===== src/rtl/uart_receive_if.sv =====
// Byte-stream side of the UART receiver: one-deep holding register with a
// strobe/acknowledge handshake plus the sticky error flag.
interface uart_receive_if;
  logic [7:0] dat;
  logic       stb;
  logic       ack;
  logic       err;

  modport master (output dat, output stb, output err, input ack);
  modport slave  (input dat, input stb, input err, output ack);
endinterface


===== src/rtl/uart_receive.sv =====
// 8N1 UART receiver: 2-flop input synchronizer, mid-bit sampling FSM and a
// one-deep output holding register with overrun/framing error detection.
module uart_receive #(
  parameter int BAUD = 9600,
  parameter int FREQ = 12_000_000
) (
  input  logic clk,
  input  logic rst,
  input  logic rxd_i,
  uart_receive_if.master rx_if
);

  // state | meaning
  // IDLE  | line idle, waiting for a falling edge
  // START | timing to mid start bit, glitch rejection
  // DATA  | sampling 8 data bits LSB first
  // STOP  | sampling stop bit; fwait_q set while waiting out a framing error
  localparam logic [1:0] IDLE  = 2'd0;
  localparam logic [1:0] START = 2'd1;
  localparam logic [1:0] DATA  = 2'd2;
  localparam logic [1:0] STOP  = 2'd3;

  localparam int DIV = (FREQ + BAUD / 2) / BAUD;
  localparam int CW  = (DIV > 2) ? $clog2(DIV) : 1;
  localparam logic [CW-1:0] HALF_LD = CW'(DIV / 2 - 1);
  localparam logic [CW-1:0] FULL_LD = CW'(DIV - 1);

  logic [1:0]    sync_q;
  logic [1:0]    state_q, state_d;
  logic [CW-1:0] cnt_q, cnt_d;
  logic [2:0]    idx_q, idx_d;
  logic [7:0]    shift_q, shift_d;
  logic          fwait_q, fwait_d;
  logic [7:0]    dat_q, dat_d;
  logic          stb_q, stb_d;
  logic          err_q, err_d;
  logic          rxd_s;
  logic          expire;

  assign rxd_s     = sync_q[1];
  assign expire    = (cnt_q == '0);
  assign rx_if.dat = dat_q;
  assign rx_if.stb = stb_q;
  assign rx_if.err = err_q;

  always_comb begin
    state_d = state_q;
    cnt_d   = cnt_q;
    idx_d   = idx_q;
    shift_d = shift_q;
    fwait_d = fwait_q;
    dat_d   = dat_q;
    stb_d   = stb_q;
    err_d   = err_q;

    if (stb_q && rx_if.ack) stb_d = 1'b0;
    if (!expire) cnt_d = cnt_q - 1'b1;

    case (state_q)
      IDLE: begin
        if (!rxd_s) begin
          cnt_d   = HALF_LD;
          state_d = START;
        end
      end
      START: begin
        if (expire) begin
          if (!rxd_s) begin
            cnt_d   = FULL_LD;
            idx_d   = 3'd0;
            state_d = DATA;
          end else begin
            state_d = IDLE;
          end
        end
      end
      DATA: begin
        if (expire) begin
          shift_d = {rxd_s, shift_q[7:1]};
          cnt_d   = FULL_LD;
          idx_d   = idx_q + 3'd1;
          if (idx_q == 3'd7) state_d = STOP;
        end
      end
      STOP: begin
        if (fwait_q) begin
          if (rxd_s) begin
            fwait_d = 1'b0;
            state_d = IDLE;
          end
        end else if (expire) begin
          if (rxd_s) begin
            // A load coinciding with a transfer replaces the old byte legally.
            if (!stb_q || rx_if.ack) begin
              dat_d = shift_q;
              stb_d = 1'b1;
            end else begin
              err_d = 1'b1;
            end
            state_d = IDLE;
          end else begin
            err_d   = 1'b1;
            fwait_d = 1'b1;
          end
        end
      end
      default: state_d = IDLE;
    endcase
  end

  always_ff @(posedge clk) begin
    if (!rst) begin
      sync_q  <= 2'b11;
      state_q <= IDLE;
      cnt_q   <= '0;
      idx_q   <= 3'd0;
      shift_q <= 8'd0;
      fwait_q <= 1'b0;
      dat_q   <= 8'd0;
      stb_q   <= 1'b0;
      err_q   <= 1'b0;
    end else begin
      sync_q  <= {sync_q[0], rxd_i};
      state_q <= state_d;
      cnt_q   <= cnt_d;
      idx_q   <= idx_d;
      shift_q <= shift_d;
      fwait_q <= fwait_d;
      dat_q   <= dat_d;
      stb_q   <= stb_d;
      err_q   <= err_d;
    end
  end

endmodule


===== src/flat_wrapper.sv =====
// flat-port wrapper written by rule: the top's interface ports become plain ports
module uart_receive_flat 
#(
  parameter int BAUD = 9600,
  parameter int FREQ = 12_000_000
)
  (clk, rst, rxd_i, rx_if_dat, rx_if_stb, rx_if_err, rx_if_ack);
  uart_receive_if rx_if_i ();
  input  logic clk;
  input  logic rst;
  input  logic rxd_i;
  output wire logic [$bits(rx_if_i.dat)-1:0] rx_if_dat;
  output wire logic [$bits(rx_if_i.stb)-1:0] rx_if_stb;
  output wire logic [$bits(rx_if_i.err)-1:0] rx_if_err;
  input wire logic [$bits(rx_if_i.ack)-1:0] rx_if_ack;
  assign rx_if_dat = rx_if_i.dat;
  assign rx_if_stb = rx_if_i.stb;
  assign rx_if_err = rx_if_i.err;
  assign rx_if_i.ack = rx_if_ack;
  uart_receive #(.BAUD(BAUD), .FREQ(FREQ)) u_core (.clk(clk), .rst(rst), .rxd_i(rxd_i), .rx_if(rx_if_i));
endmodule

===== config.mk =====
export PLATFORM = asap7
export DESIGN_NAME = uart_receive_flat
export DESIGN_NICKNAME = d
export VERILOG_FILES = /design/src/rtl/uart_receive_if.sv /design/src/rtl/uart_receive.sv /design/src/flat_wrapper.sv
export SDC_FILE = /design/constraint.sdc
export NUM_CORES = 1
export LEC_CHECK = 0
export ABC_CLOCK_PERIOD_IN_PS = 220
export BUFFER_PORTS_ARGS = -buffer_cell BUFx2_ASAP7_75t_R
export CAP_MARGIN = 20
export CORE_ASPECT_RATIO = 0.6
export CORE_UTILIZATION = 35
export CORNER = BC
export CTS_BUF_LIST = BUFx16f_ASAP7_75t_R
export CTS_CLUSTER_DIAMETER = 25
export CTS_CLUSTER_SIZE = 16
export DETAILED_ROUTE_END_ITERATION = 12
export PLACE_DENSITY_LB_ADDON = 0.08
export SKIP_CTS_REPAIR_TIMING = 1
export SYNTH_ARGS = -nofsm -noshare
export SYNTH_HDL_FRONTEND = slang
export SYNTH_SLANG_ARGS = --single-unit

===== constraint.sdc =====
# times in ps, capacitances in fF
create_clock -name clk -period 220 [get_ports clk]
set_clock_uncertainty 15 [all_clocks]
set_input_delay 11 -clock clk [delete_from_list [all_inputs] [get_ports clk]]
set_output_delay 11 -clock clk [all_outputs]
set_load 5 [all_outputs]

== After elaboration in Yosys (flattened, before gate mapping) ==
Index checks and enable logic that the tools add are counted.

* Logic and storage cells: 64
* Register bits after elaboration: 37

* $add $sub $neg: 2
* Reduce and logical (&&, ||, !) cells: 11
* Equality and inequality tests: 11
* Bitwise gates (word level): 1
* Muxes and demuxes: 30

{| class="wikitable"
|+ Operators by type and width
! cell !! count
|-
| 11-bit 2-to-1 mux || 5
|-
| 11-bit one-hot mux with 3 select lines || 1
|-
| 2-bit 2-to-1 mux || 8
|-
| 11-bit zero test || 1
|-
| 1-bit 2-to-1 mux || 11
|-
| 11-bit by 1-bit subtractor with 11-bit output (second input constant) || 1
|-
| 5-bit AND reduction || 2
|-
| 3-bit 2-to-1 mux || 3
|-
| 2-bit one-hot mux with 4 select lines || 1
|-
| 4-bit AND reduction || 2
|-
| 2-bit by 1-bit inequality test with 1-bit output (second input constant) || 3
|-
| 2-bit inequality test (second input constant) || 3
|-
| 3-bit one-hot mux with 2 select lines || 1
|-
| 2-bit equality test (second input constant) || 2
|-
| 3-bit by 1-bit adder with 3-bit output (second input constant) || 1
|-
| 3-bit equality test (second input constant) || 1
|-
| 3-bit by 1-bit inequality test with 1-bit output (second input constant) || 1
|-
| 2-bit by 1-bit equality test with 1-bit output (second input constant) || 1
|-
| 2-bit zero test || 1
|-
| 2-bit AND reduction || 1
|-
| 2-bit nonzero test || 1
|-
| 1-bit logical AND || 1
|-
| 1-bit zero test || 1
|-
| 1-bit logical OR || 1
|-
| 1-bit inverter || 1
|}

== Depth between registers and ports, before layout ==
Gate-level depths: netlist of the first run.

* Word-level depth: 7
* Gate-level depth with buffers: 6

== Worst setup path after synthesis of the first run ==
No wires, ideal clock.

* Path kind: register -> register
* Start: reg u_core.cnt_q[0]
* End: reg u_core.shift_q[6]
* Period minus slack after synthesis: 201.3 ps
* Path buffers: 1
* Slack: 18.7 ps
* Cell stages (with the launch flop): 6
* Arrival: 176.3 ps
* Cell sequence: DFFHQNx1 -> AND5x2 -> AND5x2 -> BUFx6f -> NAND2x1 -> OA211x2

* Word-level cells in the longest chain between the ends: 2

{| class="wikitable"
|+ Ends and longest elaborated chain
! element !! RTL line !! text
|-
| from (decl) || uart_receive.sv:30 || <nowiki>logic [CW-1:0] cnt_q, cnt_d;</nowiki>
|-
| from (signal assigned) || uart_receive.sv:125 || <nowiki>cnt_q <= cnt_d;</nowiki>
|-
| 11-bit zero test || uart_receive.sv:41 || <nowiki>assign expire = (cnt_q == '0);</nowiki>
|-
| 2-bit AND reduction (no source line) || - ||
|-
| to (signal assigned) || uart_receive.sv:127 || <nowiki>shift_q <= shift_d;</nowiki>
|-
| to (decl) || uart_receive.sv:32 || <nowiki>logic [7:0] shift_q, shift_d;</nowiki>
|}

No other way between the ends.
A chain may end at the register's enable or synchronous reset.

== Final worst setup path of the first run ==
* Start: reg u_core.cnt_q[7]
* End: reg u_core.state_q[1]

* Word-level cells in the longest chain between the ends: 3
* Elaborated cells on any way between the ends: 5
* Classes of those cells: 3 x eq/ne; 2 x reduce/logical

{| class="wikitable"
|+ Ends and longest elaborated chain
! element !! RTL line !! text
|-
| 11-bit zero test * || uart_receive.sv:41 ||
|-
| 3-bit by 1-bit inequality test with 1-bit output (no source line) or 2-bit by 1-bit inequality test with 1-bit output (tied branches) || - ||
|-
| 5-bit AND reduction (no source line) * || - ||
|-
| to (signal assigned) || uart_receive.sv:124 || <nowiki>state_q <= state_d;</nowiki>
|-
| to (decl) || uart_receive.sv:29 || <nowiki>logic [1:0] state_q, state_d;</nowiki>
|}

Every way passes the cells marked *; elsewhere a longest branch is shown, timed or not.

==> results of run 1 <==
==> cells in the final DEF, fill, tap and decap left out <==
| cell | count |
|---|---|
| OR5x1 | 1 |
| OA21x2 | 14 |
| BUFx16f | 5 |
| OA221x2 | 1 |
| DFFHQNx1 | 37 |
| OR2x2 | 2 |
| OR3x1 | 2 |
| AOI221x1 | 1 |
| AOI21x1 | 3 |
| AO221x1 | 2 |
| NAND2x1 | 17 |
| OAI21x1 | 2 |
| AND5x2 | 4 |
| AOI211x1 | 2 |
| AND4x1 | 2 |
| INVx1 | 27 |
| NOR2x1 | 6 |
| AOI22x1 | 2 |
| NAND3x1 | 4 |
| OAI22x1 | 1 |
| BUFx3 | 10 |
| BUFx2 | 16 |
| AO32x1 | 1 |
| AO21x1 | 11 |
| XNOR2x2 | 4 |
| AO211x2 | 1 |
| OA211x2 | 22 |
| XOR2x2 | 1 |
| INVx3 | 1 |
| INVx2 | 1 |
| AND2x2 | 13 |
| AND3x1 | 5 |
| AND5x1 | 1 |
==> worst max-delay path by stage <==
| stage | from | endpoint | slack [ps] | cells past startpoint |
|---|---|---|---|---|
| 6_report | u_core.cnt_q[7]$_SDFF_PN0_ | u_core.state_q[1]$_SDFFE_PN0P_ | 19 | 4 |
| 5_1_grt | u_core.cnt_q[7]$_SDFF_PN0_ | u_core.cnt_q[2]$_SDFF_PN0_ | 16 | 4 |
| 4_1_cts | u_core.cnt_q[7]$_SDFF_PN0_ | u_core.cnt_q[2]$_SDFF_PN0_ | 22 | 4 |
| 3_5_place_dp | u_core.cnt_q[7]$_SDFF_PN0_ | u_core.cnt_q[3]$_SDFF_PN0_ | 19 | 4 |
| 3_3_place_gp | u_core.cnt_q[5]$_SDFF_PN0_ | u_core.shift_q[7]$_SDFFE_PN0P_ | 20 | 4 |
| 2_1_floorplan | u_core.cnt_q[0]$_SDFF_PN0_ | u_core.shift_q[6]$_SDFFE_PN0P_ | 19 | 5 |
==> logic make-up after synthesis <==
group / synth area share (%)
compound gates: 27.0
simple gates: 22.6
flops: 39.4
xor+xnor: 2.93
buf+inv: 8.14
==> state kept, by name, indices dropped and copies added, names as in the netlist, 2 cells and up <==
signal	flops
u_core.state_q	2
u_core.shift_q	8
u_core.sync_q	2
u_core.cnt_q	11
u_core.idx_q	3
u_core.rx_if.dat	8
==> tightest hold or removal path, cell delays in order <==
cell and delay [ps]:
BUFx2 10, NOR2x1 8, AO21x1 13, AND2x2 13
==> routing by layer <==
| metal | vias up | routed length (um) |
|---|---|---|
| M1 | 737 | - |
| M7 | - | 0 |
| M5 | 0 | 10 |
| M6 | 0 | 0 |
| M4 | 10 | 38 |
| M2 | 967 | 249 |
| M3 | 89 | 194 |
==> final cells by class <==
class                      instances  area (sq um)  share of cell area, %
clock inverter                     3         0.175                  0.554
tap                               50          1.46                   4.61
timing repair buffer              26          2.04                   6.46
clock buffer                       5          1.60                   5.08
multi-input combinational        125          14.4                   45.5
inverter                          26          1.14                   3.60
sequential                        37          10.8                   34.1
==> synthesized netlist by cell type (all sizes together) <==
master,number,area share [%]
DFFHQN,37,39
INV,26,4.1
OA211,22,9.4
NAND2,17,5.4
OA21,14,5.2
AND2,13,4.1
AO21,11,3.5
BUF,11,4.0
NOR2,6,1.9
AND3,5,1.6
AND5,5,4.7
NAND3,4,2.3
XNOR2,4,2.3
AOI21,3,1.3
AND4,2,0.74
AO221,2,1.1
AOI211,2,1.3
AOI22,2,1.1
OAI21,2,0.85
OR2,2,0.64
OR3,2,0.64
AO211,1,0.85
AO32,1,0.43
AOI221,1,0.74
OA221,1,0.85
OAI22,1,0.53
OR5,1,0.43
XOR2,1,0.59
==> power groups by stage <==
stage / clock, mW / combinational [mW] / sequential (mW)
2_1_floorplan: 0 / 0.524 / 0.405
3_3_place_gp: 0 / 0.553 / 0.415
3_5_place_dp: 0 / 0.556 / 0.415
4_1_cts: 0.325 / 0.558 / 0.409
5_1_grt: 0.332 / 0.580 / 0.413
6_report: 0.322 / 0.560 / 0.409
==> results.yml, run 1 <==
run_status:
  status: "complete, but fails checks"
  violations: "negative hold slack"
layout:
  drive_above_1_share_pct: 42.8
  fin_area_sq_um: 31.6
  fin_util_pct: 41.1
  nets: 225
  num_antenna_cells: 0
  fin_cells: 272
  area.growth.synth_to_final_pct: 15.3
  n_fill_cell: 365
routing:
  wl_per_cell_um: 1.81
  ant_nets: 0
  routed_wl_um: 493
  drtIter0Drc: 51
  dr.pass1.iters: 4
  drc: 0
  num_vias: 1803
  vias_per_cell: 6.63
critical_path:
  timing.rr.start: "u_core.cnt_q[7]$_SDFF_PN0_"
  cpLargestDelayFamily: "simple AND/OR/NAND/NOR gates"
  reg2reg_depth: 4
  path_cells: "AND4x1 -> NAND3x1 -> AO221x1 -> OA211x2"
  critical_path_arrival_ps: 207
  crit_slowest_cell: "DFFHQNx1"
  critPathRequiredTime_ps: 226
  path_class: "register to register"
  start_kind: "register"
  cp_max_fo: 11
  crit_buf_inv: 0
  slowest_delay_ps: 52
  endpoint_kind: "register"
  rr_endpoint: "u_core.state_q[1]$_SDFFE_PN0P_"
  rrSetupSlack_ps: 19
placed_design:
  routabilityCongestion: 0.510
  dp.cells: 261
  dp_hpwl_um: 364
  post-place-ws_ps: 19.3
  placed_area_sq_um: 29.6
  io_buffers: 13
pwr:
  p_clk_share_pct: 25.0
  seqPwrFrac_pct: 31.7
  peakVddDrop_uv: 7920
  cellPowerDensity_nw_per_um2: 40900
  p_sw_uw: 442
  power_mw: 1.29
  p_leak_nw: 21.6
  power_frac_comb_pct: 43.4
  internal-power_uw: 849
  switching_share_pct: 34.3
hold_path:
  whs_endpoint: "u_core.rx_if.stb$_SDFF_PN0_"
  min-delay-start: "rx_if_ack"
  min_path_type: "input pin to register"
  min_path_cells: 4
cts:
  cts.sinks: 37
  root_buffer: "BUFx16f"
  cts_buffers: 5
  tritoncts: "built"
  cts.clk_slew.worst_paths_ps: 8
  clkLatencyLatePin_ps: 31
  htree_levels: 2
  cts.path.max_buffers: 2
timing:
  fin_crit_ps: 201
  setup_viol: 0
  fin_hold_ws_ps: -1.12
  relSlewSlack_pct: 75.5
  hold_violations: 1
  tightestPinTransition_ps: 78.4
  rsz0062_at_grt: "no"
  worst_slack_ps: 19.0
  clock.fmax_ghz: 4.98
  setup_tns_ps: 0
  drv_slew: 0
  min_period_over_period_pct: 91.4
grt:
  gr-usage-m2_pct: 14.6
  grt_pass1_vias: 1603
  grt_use_total_pct: 5.33
  busiest_layer: "M2"
  grt_use_m4_pct: 1.72
  grt_pass1_wl_um: 799
  use_m3_pct: 8.07
  grt_max_degree: 26
  grt_overflow_total: 0
floorplan:
  fp.dieH_um: 8.85
  rows: 25
  die_area_sq_um: 119
  io_pins: 14
  die_x_um: 13.4
  core-area_sq_um: 76.9
  initial_core_util_pct: 35.6
synthesis:
  syn_inst: 199
  postSynthAreaPerCell_sq_um: 0.138
  syn-num-nets: 203
  yosysSeqAreaShare_pct: 39.4
  synth_seq_cells: 37
  ys_types: 32
  yosysWarningCount: 1
  syn_area_sq_um: 27.4
run:
  drv_cap: 0
(Power assumes the default switching activity.)
==> run 2: changes to the inputs <==
--- a/config.mk
+++ b/config.mk
@@ -8,6 +8,8 @@
 export ABC_CLOCK_PERIOD_IN_PS = 220
 export BUFFER_PORTS_ARGS = -buffer_cell BUFx2_ASAP7_75t_R
 export CAP_MARGIN = 20
+export CELL_PAD_IN_SITES_DETAIL_PLACEMENT = 1
+export CELL_PAD_IN_SITES_GLOBAL_PLACEMENT = 1
 export CORE_ASPECT_RATIO = 0.6
 export CORE_UTILIZATION = 35
 export CORNER = BC
==> run 2 against run 1 <==
Effect of this change:
- the run still ends with negative hold slack unresolved
- critical endpoint is now u_core.shift_q[6]$_SDFFE_PN0P_
- non-clock buffer count fell by 5
- core utilization fell by 0.55 points
- design area decreased by 1.3%
- critical path depth did not move
- largest cell class unchanged
==> results.yml, run 2 (synthesis results as in run 1) <==
run_status:
  status: "complete, but fails checks"
  violations: "negative hold slack"
cts:
  htree_levels: 2
  cts.path.max_buffers: 2
  cts_buffers: 5
  tritoncts: "built"
  cts.sinks: 37
  cts.clk_slew.worst_paths_ps: 8
  clkLatencyLatePin_ps: 32
  root_buffer: "BUFx16f"
hold_path:
  min_path_type: "input pin to register"
  min-delay-start: "rst"
timing:
  clock.fmax_ghz: 4.95
  rsz0062_at_grt: "no"
  setup_tns_ps: 0
  fin_hold_ws_ps: -1.26
  fin_crit_ps: 202
  min_period_over_period_pct: 91.8
  setup_viol: 0
  tightestPinTransition_ps: 84.7
  hold_violations: 2
  drv_slew: 0
  relSlewSlack_pct: 73.5
pwr:
  power_frac_comb_pct: 42.9
  power_mw: 1.28
  peakVddDrop_uv: 6790
  internal-power_uw: 840
  p_sw_uw: 441
  seqPwrFrac_pct: 32.0
  cellPowerDensity_nw_per_um2: 41100
  p_leak_nw: 21.1
  p_clk_share_pct: 25.1
  switching_share_pct: 34.4
critical_path:
  cp_max_fo: 17
  crit_buf_inv: 0
  path_class: "register to register"
  crit_start: "u_core.cnt_q[8]$_SDFF_PN0_"
  path_cells: "AND5x2 -> AND5x2 -> NAND2x1 -> OA211x2"
  crit_slowest_cell: "DFFHQNx1"
  endpoint_kind: "register"
  timing.rr.start: "u_core.cnt_q[8]$_SDFF_PN0_"
  critPathRequiredTime_ps: 233
  start_kind: "register"
  crit_path_frequent_cell: "AND5x2"
  cpLargestDelayFamily: "simple AND/OR/NAND/NOR gates"
  slowest_delay_ps: 57
  critical_path_arrival_ps: 215
routing:
  drc: 0
  num_vias: 1795
  routed_wl_um: 529
  wl_per_cell_um: 1.98
  dr.pass1.iters: 4
  wl_m3_um: 211
  vias_per_cell: 6.72
  top_layer_used: "M5"
  drtIter0Drc: 34
  dr_wl_m4_um: 25
  wl_m2_um: 276
  ant_nets: 0
layout:
  layout_commonest_cell: "DFFHQNx1"
  area.growth.synth_to_final_pct: 13.7
  fin_area_sq_um: 31.2
  num_antenna_cells: 0
  nets: 220
  fin_util_pct: 40.5
  drive_above_1_share_pct: 41.5
  largest_reg_flops: 11
  largest_register: "u_core.cnt_q"
  final_cell_mix: "DFFHQNx1, INVx1, OA211x2"
floorplan:
  initial_core_util_pct: 35.6
  core-area_sq_um: 76.9
  io_pins: 14
  fp.dieH_um: 8.85
  die_area_sq_um: 119
  rows: 25
  die_x_um: 13.4
placed_design:
  io_buffers: 13
  routabilityCongestion: 0.520
  dp_hpwl_um: 393
  placed_area_sq_um: 29.2
grt:
  grt_use_total_pct: 5.78
  grt_pass1_vias: 1668
  grt_pass1_wl_um: 839
  grt_max_degree: 34
  grt_overflow_total: 0
run:
  drv_cap: 0
==> run 2: routing by layer <==
layer,GRT usage [%],vias up
M2,14.8,1002
M4,2.06,11
M3,9.09,55
M5,2.55,0
M6,0,0
M1,-,727
M7,0,-
==> run 2: layout make-up <==
| class | instances | area (sq um) |
|---|---|---|
| tap | 50 | 1.46 |
| clock buffer | 5 | 1.60 |
| multi-input combinational | 125 | 14.4 |
| sequential | 37 | 10.8 |
| clock inverter | 3 | 0.175 |
| inverter | 26 | 1.14 |
| timing repair buffer | 21 | 1.62 |
| fill | 461 | 45.7 |
==> run 2: power groups by stage <==
stage | registers [mW] | logic [mW] | clock network (mW)
3_3_place_gp | 0.415 | 0.546 | 0
2_1_floorplan | 0.405 | 0.524 | 0
5_1_grt | 0.413 | 0.575 | 0.335
6_report | 0.410 | 0.550 | 0.322
3_5_place_dp | 0.417 | 0.549 | 0
4_1_cts | 0.410 | 0.552 | 0.326
==> run 2: path summary, 6_finish.rpt <==
check / to / slack, ps / depth (start not counted)
max: u_core.shift_q[6]$_SDFFE_PN0P_ / 18 / 4
min: u_core.sync_q[1]$_SDFF_PN1_ / -1 / 2
max reg2reg: u_core.shift_q[6]$_SDFFE_PN0P_ / 18 / 4
min reg2reg: u_core.sync_q[1]$_SDFF_PN1_ / 17 / 1
==> run 2: through the flow <==
stage	instances	setup WS, ps
final	267	18.0
after global placement	257	15.7
after detailed placement	257	14.9
after CTS	265	19.0
after floorplan	199	18.7
after global routing	267	11.8
==> run 3: changes to the inputs <==
--- a/config.mk
+++ b/config.mk
@@ -5,8 +5,8 @@
 export SDC_FILE = /design/constraint.sdc
 export NUM_CORES = 1
 export LEC_CHECK = 0
+export ABC_AREA = 1
 export ABC_CLOCK_PERIOD_IN_PS = 220
-export BUFFER_PORTS_ARGS = -buffer_cell BUFx2_ASAP7_75t_R
 export CAP_MARGIN = 20
 export CELL_PAD_IN_SITES_DETAIL_PLACEMENT = 1
 export CELL_PAD_IN_SITES_GLOBAL_PLACEMENT = 1
@@ -17,6 +17,7 @@
 export CTS_CLUSTER_DIAMETER = 25
 export CTS_CLUSTER_SIZE = 16
 export DETAILED_ROUTE_END_ITERATION = 12
+export DONT_BUFFER_PORTS = 1
 export PLACE_DENSITY_LB_ADDON = 0.08
 export SKIP_CTS_REPAIR_TIMING = 1
 export SYNTH_ARGS = -nofsm -noshare
==> run 3 against run 2 <==
Effect of this change:
- the flow now finishes without violations
- flip-flop and latch count unchanged
- sequential power down 3%
- via count down 6.0%
- design area up 3.4%
- core utilization up 1.2 points
- critical path depth up 4
- final cell count up 3.4%
- sequential share of layout area down 1.1 points
- die area up 1.1%
- clock power up 14%
- register-to-register slack worse by 12 ps
- critical path type unchanged
==> results.yml, run 3 <==
pwr:
  p_clk_share_pct: 27.4
  switching_share_pct: 36.5
  internal-power_uw: 849
  seqPwrFrac_pct: 29.8
  power_frac_comb_pct: 42.8
  p_sw_uw: 489
  p_leak_nw: 20.6
  power_mw: 1.34
  cellPowerDensity_nw_per_um2: 41500
  peakVddDrop_uv: 8180
cts:
  tritoncts: "built"
  cts_buffers: 5
  cts.sinks: 37
  root_buffer: "BUFx16f"
  cts.path.max_buffers: 2
  htree_levels: 2
  cts.clk_slew.worst_paths_ps: 10
  clkLatencyLatePin_ps: 32
floorplan:
  initial_core_util_pct: 35.9
  fp.dieH_um: 8.90
  io_pins: 14
  die_x_um: 13.5
  core-area_sq_um: 77.3
  die_area_sq_um: 120
  rows: 25
critical_path:
  endpoint_kind: "register"
  start_kind: "register"
  critical_path_arrival_ps: 218
  reg2reg_depth: 8
  critPathRequiredTime_ps: 223
  path_class: "register to register"
  cp_max_fo: 17
layout:
  largest_register: "u_core.cnt_q"
  final_cell_mix: "DFFHQNx1, INVx1, AOI21x1"
  num_antenna_cells: 0
  n_fill_cell: 468
  nets: 229
  area.growth.synth_to_final_pct: 16.0
  largest_reg_flops: 11
  layout_commonest_cell: "DFFHQNx1"
  drive_above_1_share_pct: 29.2
run:
  drv_cap: 0
synthesis:
  synth_common_cells: "DFFHQNx1, INVx1, AOI21x1"
  async_flop_share_pct: 0
  synth_seq_cells: 37
  syn_area_sq_um: 27.8
  ys.flop_type: "DFFHQNx1"
  synth_top_area_share_pct: 38.8
  syn-num-nets: 208
  postSynthAreaPerCell_sq_um: 0.136
  yosysSeqAreaShare_pct: 38.8
  yosysWarningCount: 1
  syn_inst: 204
  yosys-top-cells-area: "DFFHQNx1, AOI21x1, INVx1, NAND3x1, OA21x2"
  yosysTopAreaCell: "DFFHQNx1"
  ys_types: 31
  synth_most_common_cell: "DFFHQNx1"
routing:
  drtIter0Drc: 7
  dr.pass1.iters: 2
  num_vias: 1687
  vias_per_cell: 6.11
  routed_wl_um: 490
  drc: 0
  wl_per_cell_um: 1.78
  ant_nets: 0
hold_path:
  min_path_type: "input pin to register"
  min_path_cells: 4
timing:
  hold_violations: 0
  clock.fmax_ghz: 4.67
  fin_crit_ps: 214
  setup_tns_ps: 0
  drv_slew: 0
  tightestPinTransition_ps: 69.9
  min_period_over_period_pct: 97.3
  setup_viol: 0
  fin_hold_ws_ps: 0.965
  relSlewSlack_pct: 78.1
  rsz0062_at_grt: "no"
placed_design:
  io_buffers: 0
  routabilityCongestion: 0.510
  dp_hpwl_um: 381
grt:
  grt_pass1_wl_um: 801
  grt_max_degree: 18
  grt_pass1_vias: 1688
  grt_overflow_total: 0
  grt_use_total_pct: 5.42
run_status:
  status: "completed"
run 3: cell count changes after synthesis, moves of 4 or more:
| cell | previous run | this run |
|---|---|---|
| AOI21x1 | 3 | 27 |
| AND2x2 | 13 | 8 |
| INVx1 | 26 | 33 |
| NAND2x1 | 17 | 11 |
| OA211x2 | 22 | 2 |
| AND5x2 | 4 | 0 |
| OAI21x1 | 2 | 6 |
| NOR2x1 | 6 | 13 |
| NAND3x1 | 4 | 9 |
run 3: metal layers:
layer	wire length (um)	track usage, %	up-vias
M3	207	9.27	43
M2	242	13.5	926
M7	0	0	-
M5	12	1.74	0
M4	26	2.01	13
M1	-	-	705
M6	0	0	0
run 3: power groups by stage:
stage | Combinational, mW | Clock [mW] | Sequential (mW)
2_1_floorplan | 0.507 | 0 | 0.400
3_3_place_gp | 0.563 | 0 | 0.404
3_5_place_dp | 0.570 | 0 | 0.405
4_1_cts | 0.572 | 0.371 | 0.399
5_1_grt | 0.599 | 0.379 | 0.402
6_report | 0.573 | 0.367 | 0.398
run 3: critical path, cell delays in order (launching register included):
cell and delay [ps]:
DFFHQNx1 45, NAND2x2 15, INVx1 9, AND2x2 21, NAND3x2 23, NOR3x2 14, BUFx6f 22, AO21x1 21
AOI21x1 9
run 3: area by class of cell:
class,count,area (sq um),share of cell area [%]
Tap cell,50,1.46,4.52
Clock inverter,2,0.131,0.407
Timing Repair Buffer,21,1.95,6.06
Sequential cell,37,10.8,33.5
Clock buffer,6,1.92,5.97
Inverter,35,1.66,5.16
Multi-Input combinational cell,125,14.3,44.4
run 3: through the flow:
step                      area (sq um)  setup WS (ps)  std cells  util, %
after floorplan                   27.8           2.48        204        -
after global placement            29.6           11.4        260     38.3
after detailed placement          29.6           7.14        260     38.3
after CTS                         31.6           6.35        268     40.9
after global routing              32.2          0.369        276     41.7
final                             32.2           5.86        276     41.7
run 3: path summary, 6_finish.rpt:
check,to,slack [ps],from
max reg2reg,u_core.rx_if.dat[3]$_SDFFE_PN0P_,6,u_core.cnt_q[4]$_SDFF_PN0_
min reg2reg,u_core.idx_q[2]$_SDFFE_PN0P_,21,u_core.idx_q[2]$_SDFFE_PN0P_
min,u_core.idx_q[2]$_SDFFE_PN0P_,1,rst
max,u_core.rx_if.dat[3]$_SDFFE_PN0P_,6,u_core.cnt_q[4]$_SDFF_PN0_
run 3: cells by family (layout without fill, tap and decap cells):
| family | count (synthesis) | count (layout) | synth area share, % |
|---|---|---|---|
| AO/OA/AOI/OAI | 68 | 68 | 27.9 |
| XOR/XNOR | 3 | 3 | 1.73 |
| buffers and inverters | 42 | 64 | 9.66 |
| flip-flops | 37 | 37 | 38.8 |
| AND/OR/NAND/NOR | 54 | 54 | 21.8 |
